$ cat config.mk
export PLATFORM = asap7
export DESIGN_NAME = fixed_div
export DESIGN_NICKNAME = d
export VERILOG_FILES = /design/src/rtl/fixed_div.sv
export SDC_FILE = /design/constraint.sdc
export NUM_CORES = 1
export LEC_CHECK = 0
export BUFFER_PORTS_ARGS = -buffer_cell BUFx2_ASAP7_75t_R
export CORE_MARGIN = 2
export CORE_UTILIZATION = 55
export CORNER = TC
export DETAILED_ROUTE_END_ITERATION = 10
export GPL_TIMING_DRIVEN = 0
export PLACE_DENSITY = 0.76
export RECOVER_POWER = 25
export SYNTH_ARGS = -nofsm -noshare
export SYNTH_HDL_FRONTEND = slang
export SYNTH_SLANG_ARGS = --single-unit
$ cat constraint.sdc
# times in ps, capacitances in fF
create_clock -name clk -period 825 [get_ports clk]
set_input_delay 123.75 -clock clk [delete_from_list [all_inputs] [get_ports clk]]
set_output_delay 123.75 -clock clk [all_outputs]
set_load 10 [all_outputs]
$ cat src/rtl/fixed_div.sv
// ============================================================================
// fixed_div : sequential signed fixed-point divider (restoring, 1 bit/clock)
// Revision  : 1.0 - initial release
// ============================================================================
`default_nettype none

module fixed_div #(
  parameter int WI1 = 5,
  parameter int WF1 = 14,
  parameter int WI2 = 3,
  parameter int WF2 = 14,
  parameter int WIO = 8,
  parameter int WFO = 14
) (
  input  logic                        clk,
  input  logic                        rst_n,
  input  logic                        start,
  input  logic signed [WI1+WF1-1:0]   A,
  input  logic signed [WI2+WF2-1:0]   B,
  output logic                        busy,
  output logic                        done,
  output logic signed [WIO+WFO-1:0]   quotient,
  output logic                        overflow,
  output logic                        underflow,
  output logic                        div_by_zero
);

  localparam int WA = WI1 + WF1;
  localparam int WB = WI2 + WF2;
  localparam int WO = WIO + WFO;
  localparam int SH = WFO + WF2 - WF1;
  localparam int WD = WA + SH;
  localparam int WC = ((WD > WO) ? WD : WO) + 1;
  localparam int CW = $clog2(WD + 1);

  localparam logic [WC-1:0] MAXP_MAG = (WC'(1) << (WO - 1)) - WC'(1);
  localparam logic [WC-1:0] MAXN_MAG = WC'(1) << (WO - 1);
  localparam logic [WO-1:0] MAXP_Q   = {1'b0, {(WO-1){1'b1}}};
  localparam logic [WO-1:0] MAXN_Q   = {1'b1, {(WO-1){1'b0}}};

  if (WFO + WF2 < WF1) begin : g_fmt_err
    $error("fixed_div: WFO+WF2 must be >= WF1");
  end

  typedef enum logic [1:0] {
    S_IDLE = 2'd0,
    S_DIV  = 2'd1,
    S_FIN  = 2'd2
  } state_t;

  state_t          state_q;
  logic [CW-1:0]   cnt_q;
  logic [WD-1:0]   acc_q;
  logic [WB-1:0]   rem_q;
  logic [WB-1:0]   babs_q;
  logic            neg_q;
  logic            a_neg_q;
  logic            a_nz_q;
  logic            bz_q;

  // Same-width two's-complement negation yields the correct unsigned
  // magnitude even for the most negative input.
  logic [WA-1:0]   abs_a;
  logic [WB-1:0]   abs_b;
  assign abs_a = A[WA-1] ? WA'(-A) : WA'(A);
  assign abs_b = B[WB-1] ? WB'(-B) : WB'(B);

  // acc_q holds the aligned dividend; quotient bits enter at the LSB as
  // dividend bits leave at the MSB.
  logic [WB:0]     rem_sh;
  logic            ge;
  logic [WB-1:0]   rem_d;
  logic [WD-1:0]   acc_d;
  assign rem_sh = {rem_q, acc_q[WD-1]};
  assign ge     = (rem_sh >= {1'b0, babs_q});
  assign rem_d  = ge ? WB'(rem_sh - {1'b0, babs_q}) : rem_sh[WB-1:0];
  assign acc_d  = {acc_q[WD-2:0], ge};

  logic [WC-1:0]   mag;
  logic [WO-1:0]   q_fin;
  logic            ovf_fin;
  logic            unf_fin;
  assign mag = WC'(acc_q);

  always_comb begin
    q_fin   = '0;
    ovf_fin = 1'b0;
    unf_fin = 1'b0;
    if (bz_q) begin
      if (a_nz_q) begin
        ovf_fin = 1'b1;
        q_fin   = a_neg_q ? MAXN_Q : MAXP_Q;
      end
    end else if (!neg_q && (mag > MAXP_MAG)) begin
      ovf_fin = 1'b1;
      q_fin   = MAXP_Q;
    end else if (neg_q && (mag > MAXN_MAG)) begin
      ovf_fin = 1'b1;
      q_fin   = MAXN_Q;
    end else begin
      q_fin   = neg_q ? WO'(-mag) : WO'(mag);
      unf_fin = a_nz_q && (acc_q == '0);
    end
  end

  always_ff @(posedge clk or negedge rst_n) begin
    if (!rst_n) begin
      state_q     <= S_IDLE;
      cnt_q       <= '0;
      acc_q       <= '0;
      rem_q       <= '0;
      babs_q      <= '0;
      neg_q       <= 1'b0;
      a_neg_q     <= 1'b0;
      a_nz_q      <= 1'b0;
      bz_q        <= 1'b0;
      busy        <= 1'b0;
      done        <= 1'b0;
      quotient    <= '0;
      overflow    <= 1'b0;
      underflow   <= 1'b0;
      div_by_zero <= 1'b0;
    end else begin
      done <= 1'b0;
      case (state_q)
        S_IDLE: begin
          if (start) begin
            neg_q       <= A[WA-1] ^ B[WB-1];
            a_neg_q     <= A[WA-1];
            a_nz_q      <= (A != '0);
            bz_q        <= (B == '0);
            acc_q       <= WD'(abs_a) << SH;
            babs_q      <= abs_b;
            rem_q       <= '0;
            // A zero divisor skips every iteration and only waits out the
            // single finalisation cycle.
            cnt_q       <= (B == '0) ? CW'(WD - 1) : '0;
            busy        <= 1'b1;
            quotient    <= '0;
            overflow    <= 1'b0;
            underflow   <= 1'b0;
            div_by_zero <= 1'b0;
            state_q     <= S_DIV;
          end
        end
        S_DIV: begin
          if (cnt_q == CW'(WD)) begin
            quotient    <= q_fin;
            overflow    <= ovf_fin;
            underflow   <= unf_fin;
            div_by_zero <= bz_q;
            done        <= 1'b1;
            busy        <= 1'b0;
            state_q     <= S_FIN;
          end else begin
            if (!bz_q) begin
              acc_q <= acc_d;
              rem_q <= rem_d;
            end
            cnt_q <= cnt_q + CW'(1);
          end
        end
        S_FIN: begin
          state_q <= S_IDLE;
        end
        default: begin
          state_q <= S_IDLE;
        end
      endcase
    end
  end

endmodule

`default_nettype wire

==> run metrics, run 1 <==
maximum fanout along the worst path 4; Finish-stage setup viols 0; final cell count without fillers 1110; Placed Instance Area 123 um^2; largest cells by area after synthesis DFFASRHQNx1, OA21x2, XNOR2x2, AO21x1, INVx1; top-count cell post-synth DFFASRHQNx1; Worst Hold End busy; post-synth cell types 34; routed len/inst roughly 2.2 um; Final Cell Area between 100 and 150 um^2; post-route setup slack 377 ps; area of the multi-input gates 61.8 um^2; hold path cells 1; CTS-repair resized insts 0; routed length on M3 1.14 mm; origin of the critical flop-to-flop path acc_q[0]; first-pass GRT wire length 3.81 mm; Min Clock Period, post-route 448 ps; chip height 18.1 um; adder-cell share of the synthesized area under 10%; synth warn 1; VDD IR max 2500 uV; GPL Wtd Cong between 0.5 and 0.6; drt pass-1 iters 4; CTS hold repair buffers 0; Num CTS Buffers 9; area leader, netlist DFFASRHQNx1; post-synthesis compound-gate area fraction 27.8%; Hold WC Path Type flop to flop; RSZ-0062 raised after global routing false; die area roughly 330 um^2; DP HPWL 1.88 mm; largest net degree at the start of global routing 48; CTS H-tree lvls 3; fill count 1117; Req. time, crit path 873 ps; Register Area 40.2 um^2; CP Capture Type flop; maxcap violations 0; GR Overflow Total 0; Clock transition at path regs about 31 ps; worst-case clock buffer depth 2; clock sink count 106; vias in the first global route 7593; initial core utilization 56.6%; die width 18.1 um; Skew-Pair Late Insertion Delay 68 ps; post-synthesis xor/xnor area fraction 7.78%; Fin Setup TNS 0 ps; Highest Signal Layer M5; Lkg Pwr 92.2 nW; Pwr Density roughly 7200 nW/um^2; hold_sp busy; initial drt markers ~260; Rows 51; Post-CTS Setup Bufs 0; Layout area overhead 13.3%; post-synthesis cell count 820; global-route usage over all layers 8.83%; vias per cell 7.67; CP arrival 496 ps; dominant combinational cell family by area after synthesis compound AO/OA/AOI/OAI gates; Cells after DPL 1094; IO Count 66; # DRC 0; Final Util ~64%; Worst setup SP type input port; Antenna diodes 0; core area a little under 200 um^2; M4 routed WL 297 um; Root Buffer BUFx4; worst reg2reg path depth 9; ys flop type DFFASRHQNx1; Worst R2R Setup Slack 377 ps; # nets final 1043; post-synthesis sequential area ratio 36.7%; Slew @ Worst Pin 176 ps; DP Worst Slack ~300 ps; DRT M2 WL 902 um; layout cell share with drive strength beyond 1 between 30% and 40%; Setup Skew 4.67 ps; Synth Cell Area 110 um^2; Crit Reg-Reg Endpoint quotient[13]; TritonCTS clock tree built; buffers added on ports 65; Commonest cells post-synth DFFASRHQNx1, INVx1, OA21x2; status complete, no violations; Pins Over Slew Limit 0; post-route ant nets 0; Seq cells post-synth around 110; DR vias 8509; Fmax 2.23 GHz; Crit Path Category input port to flop; Slew headroom around 45%; share of the synthesized area in the top cell type between 30% and 40%; Hold Fails Final Rpt 0; Final Cycle Share 54.3%; asr flop ratio synth 100%; average size of a mapped cell 0.134 um^2; area share of and/or/nand/nor cells after synthesis between 10% and 20%; drt total wl between 2 and 2.5 mm
-- registers in the layout (all words and copies together) (netlist names), 2 cells and up --
| signal | flops |
|---|---|
| state_q | 2 |
| acc_q | 33 |
| babs_q | 17 |
| quotient | 22 |
| cnt_q | 6 |
| rem_q | 17 |
-- through the flow --
step	hold slack (ps)	power [mW]
final	56.6	0.896
after global routing	58.4	0.929
after CTS	54.5	0.896
after detailed placement	57.7	0.814
after global placement	57.4	0.808
after floorplan	55.2	0.723
-- critical path, stage by stage --
cell and delay, ps:
BUFx2 19, OR5x1 59, OR4x1 51, OR3x1 40, OR5x1 60, OR4x1 50
AND2x2 27, XNOR2x1 19, OA211x2 33, AOI21x1 13
-- worst max path at each step --
stage / depth (start not counted) / start / to / slack, ps
finish: 10 / A[3] / acc_q[31] / 377
global route: 9 / acc_q[0] / quotient[13] / 369
CTS: 10 / A[3] / acc_q[31] / 379
detailed placement: 10 / A[3] / acc_q[31] / 301
global placement: 9 / A[3] / acc_q[32] / 305
floorplan: 8 / A[4] / acc_q[32] / 342
-- power breakdown --
part	switching, mW	total [mW]	leakage, nW	internal, mW
sequential	0.0503	0.255	17.2	0.204
clock	0.0522	0.0841	2.13	0.0318
combinational	0.317	0.557	72.9	0.240
-- cell usage in the layout (no fill, tap or decap), drive strengths merged --
master and instances:
TIEHI 106, OR4 12, OR5 4, XOR2 16, AOI221 1, OAI21 31
AOI21 23, XNOR2 37, NAND3 7, OA21 63, INV 107, OA211 32
NOR3 1, AOI211 3, AND3 40, AO21 62, NAND2 49, BUF 120
AO22 6, AOI22 2, FA 1, OR2 18, NOR2 11, OR3 32
AO32 33, MAJ 10, AND2 39, OA22 4, AND5 6, AND4 11
AO31 1, DFFASRHQN 106, AO221 14
-- metal layers --
layer,vias up,GRT usage [%]
M1,3159,-
M2,4687,22.2
M3,609,17.1
M4,54,2.03
M5,0,1.82
M6,0,0
M7,-,0
-- logic make-up after synthesis --
group | count (synthesis)
flops | 106
xor+xnor | 53
simple gates | 230
fa+ha+maj | 11
compound gates | 275
other cells | 1
buf+inv | 144
-- final cells by class --
| type | count | area share (%) |
|---|---|---|
| clock inverter | 5 | 0.353 |
| multi-input combinational | 569 | 49.8 |
| inverter | 102 | 3.60 |
| clock buffer | 11 | 1.05 |
| tie | 106 | 3.74 |
| tap | 102 | 2.40 |
| buffer | 42 | 2.47 |
| timing repair buffer | 67 | 4.23 |
| sequential | 106 | 32.4 |
Power figures use the tool's default switching activity.
==> run 2: changes to the inputs <==
- PLACE_DENSITY: 0.76 -> 0.79
- clock period: 825 -> 380 ps (I/O delays scaled with it)
==> run 2 against run 1 <==
The flow now finishes with violations (setup timing). Register-to-register slack got worse by 390 ps. Largest power group unchanged. Design area increased by 3.1%. Utilization increased by 2.0 points. Clock skew increased by 2.0 ps. Non-clock buffer count increased by 24. Worst hold slack got worse by 47 ps. Die area unchanged.
==> run metrics, run 2 (synthesized netlist as in run 1, its figures left out) <==
status complete, but fails checks (was complete, no violations); failing checks setup timing; clock sink count 106 (unchanged); layout cell share with drive strength beyond 1 36.6% (was 34.1%); Final Cell Area 128 um^2 (was 124 um^2); CP endpoint rem_q[2] (was acc_q[31]); Switch Pwr 0.925 mW (was 0.420 mW); routed len/inst 2.13 um (was 2.15 um); Clock transition at path regs 31 ps (about the same); Lkg Pwr 98.8 nW (was 92.2 nW); DP HPWL 1.84 mm (was 1.88 mm); CTS H-tree lvls 3 (unchanged); Num CTS Buffers 9 (unchanged); die area 328 um^2 (unchanged); buffers added on ports 65 (unchanged); Largest regs acc_q: 33 flops, quotient: 22 flops (unchanged); Comb power frac 63.1% (was 62.2%); first-pass GRT wire length 3.78 mm (was 3.81 mm); post-route ant nets 0 (unchanged); Clk pwr share 9.3% (was 9.4%); Reg with most FFs acc_q (unchanged); die width 18.1 um (unchanged); Req. time, crit path 430 ps (was 873 ps); CP arrival 439 ps (was 496 ps); core area 193 um^2 (unchanged); commonest non-fill, non-tap cells in the layout DFFASRHQNx1, TIEHIx1, BUFx2, INVx1, OA21x2 (was BUFx2, DFFASRHQNx1, TIEHIx1, INVx1, OA21x2); largest net degree at the start of global routing 45 (was 48); Fmax 2.57 GHz; Worst setup SP type flop (was input port); DR vias 8622 (was 8509); Crit. Startpoint babs_q[0] (was A[3]); Placed Instance Area 123 um^2 (about the same); TritonCTS clock tree built (unchanged); Worst R2R Setup Slack -9 ps (was 377 ps); GR Overflow Total 0 (unchanged); Layout area overhead 16.8% (was 13.3%); # DRC 0 (unchanged); P_int 1.07 mW (was 0.476 mW); maxcap violations 0 (unchanged); Hold Fails Final Rpt 0 (unchanged); VDD IR max 4410 uV (was 2500 uV); Fin Hold WS 9.38 ps (was 56.6 ps); area of the multi-input gates 62.8 um^2 (was 61.8 um^2); GPL Wtd Cong 0.581 (was 0.586); Rows 51 (unchanged); Register Area 40.2 um^2 (unchanged); initial drt markers 270 (was 258); sequential power share 27.6% (was 28.4%); Crit Path Category flop to flop (was input port to flop); Slew headroom 35.3% (was 44.9%); Final Cycle Share 102%; drt total wl 2.41 mm (was 2.39 mm); fill count 1085 (was 1117); Min Clock Period, post-route 389 ps; vias per cell 7.60 (was 7.67); Pwr Density 15600 nW/um^2 (was 7220 nW/um^2); Setup Skew 6.67 ps (was 4.67 ps); chip height 18.1 um (unchanged); Antenna diodes 0 (unchanged); maximum fanout along the worst path 10 (was 4); worst reg2reg path depth 12 (was 9); Skew-Pair Late Insertion Delay 69 ps (was 68 ps); Finish-stage setup viols 17 (was 0); origin of the critical flop-to-flop path babs_q[0] (was acc_q[0]); sw frac 46.3% (was 46.9%); initial core utilization 56.6% (unchanged); drt pass-1 iters 7 (was 4); IO Count 66 (unchanged); Hold WC Path Type input port to asynchronous set/reset pin (was flop to flop); post-route setup slack -9.20 ps (was 377 ps); worst-case clock buffer depth 2 (unchanged); # nets final 1067 (was 1043); global-route usage over all layers 8.75% (was 8.83%); Pins Over Slew Limit 0 (unchanged); RSZ-0062 raised after global routing true (was false); Crit Reg-Reg Endpoint rem_q[2] (was quotient[13]); Largest register FFs 33 (unchanged); CP Capture Type flop (unchanged); Root Buffer BUFx4 (unchanged); Slew @ Worst Pin 207 ps (was 176 ps); vias in the first global route 7493 (was 7593)
==> run 2: changes by cell type in the layout (fill, tap and decap cells not counted), moves of 3 or more <==
cell    previous run  this run
BUFx6f             0         6
INVx4              5         1
BUFx3              0        21
BUFx2            108       105
AND5x2             0         3
AND5x1             6         3
==> run 2: worst min-delay path by stage <==
stage	to	slack, ps	cells past startpoint
after floorplan	a_neg_q	36	0
after global placement	busy	57	1
after detailed placement	busy	58	1
after CTS	quotient[4]	1	2
after global routing	quotient[4]	9	2
final	quotient[4]	9	2
==> run 2: power by group through the flow <==
stage	clock [mW]	sequential (mW)	combinational, mW
final	0.185	0.552	1.26
after global routing	0.196	0.560	1.31
after CTS	0.186	0.551	1.23
after detailed placement	0	0.562	1.20
after global placement	0	0.561	1.19
after floorplan	0	0.544	1.03
==> run 2: timing repair <==
item                                    CTS  global route
pin swaps                                10            10
endpoints found under the setup margin   54            27
gates cloned                              1             1
setup buffers                            15             7
hold buffers                              1             0
resized for setup                        19             6
hold endpoints to repair                 20             0
==> run 2: layout make-up <==
| class | instances | area share [%] |
|---|---|---|
| multi-input cells | 569 | 49.1 |
| flip-flops and latches | 106 | 31.4 |
| repair buffers | 92 | 5.93 |
| tie cells | 106 | 3.62 |
| inverters | 102 | 3.51 |
| plain buffers | 41 | 2.55 |
| well taps | 102 | 2.33 |
| clock buffers | 12 | 1.07 |
| clock inverters | 4 | 0.467 |
==> run 2: per-stage QoR <==
step	utilization (%)	std cells	total power [mW]	setup WS (ps)	setup TNS (ps)
after global placement	63.1	1092	1.75	-60.4	-1191
final	66.2	1134	2.00	-9.20	-94.1
after global routing	66.2	1134	2.07	-18.1	-265
after CTS	65.9	1126	1.97	-3.03	-13.4
after floorplan	-	925	1.57	-19.6	-55.6
after detailed placement	63.6	1094	1.77	-65.2	-1323
==> run 2: worst max-delay path, cell delays in order, from the launching register on <==
cell	delay [ps]
DFFASRHQNx1	69
INVx2	15
AND2x4	20
FAx1	20
AO21x1	29
AO221x1	35
NAND2x1	22
OAI21x1	19
OA21x2	37
OAI21x1	28
BUFx6f	29
OR3x1	18
AO32x1	24
==> run 2: routing by layer <==
layer  up-vias  global-route usage [%]  wire length (um)
M1        3207                       -                 -
M6           0                       0                 0
M2        4730                    21.4               884
M3         629                    17.2              1160
M5           0                    2.24                66
M7           -                       0                 0
M4          56                    1.85               303
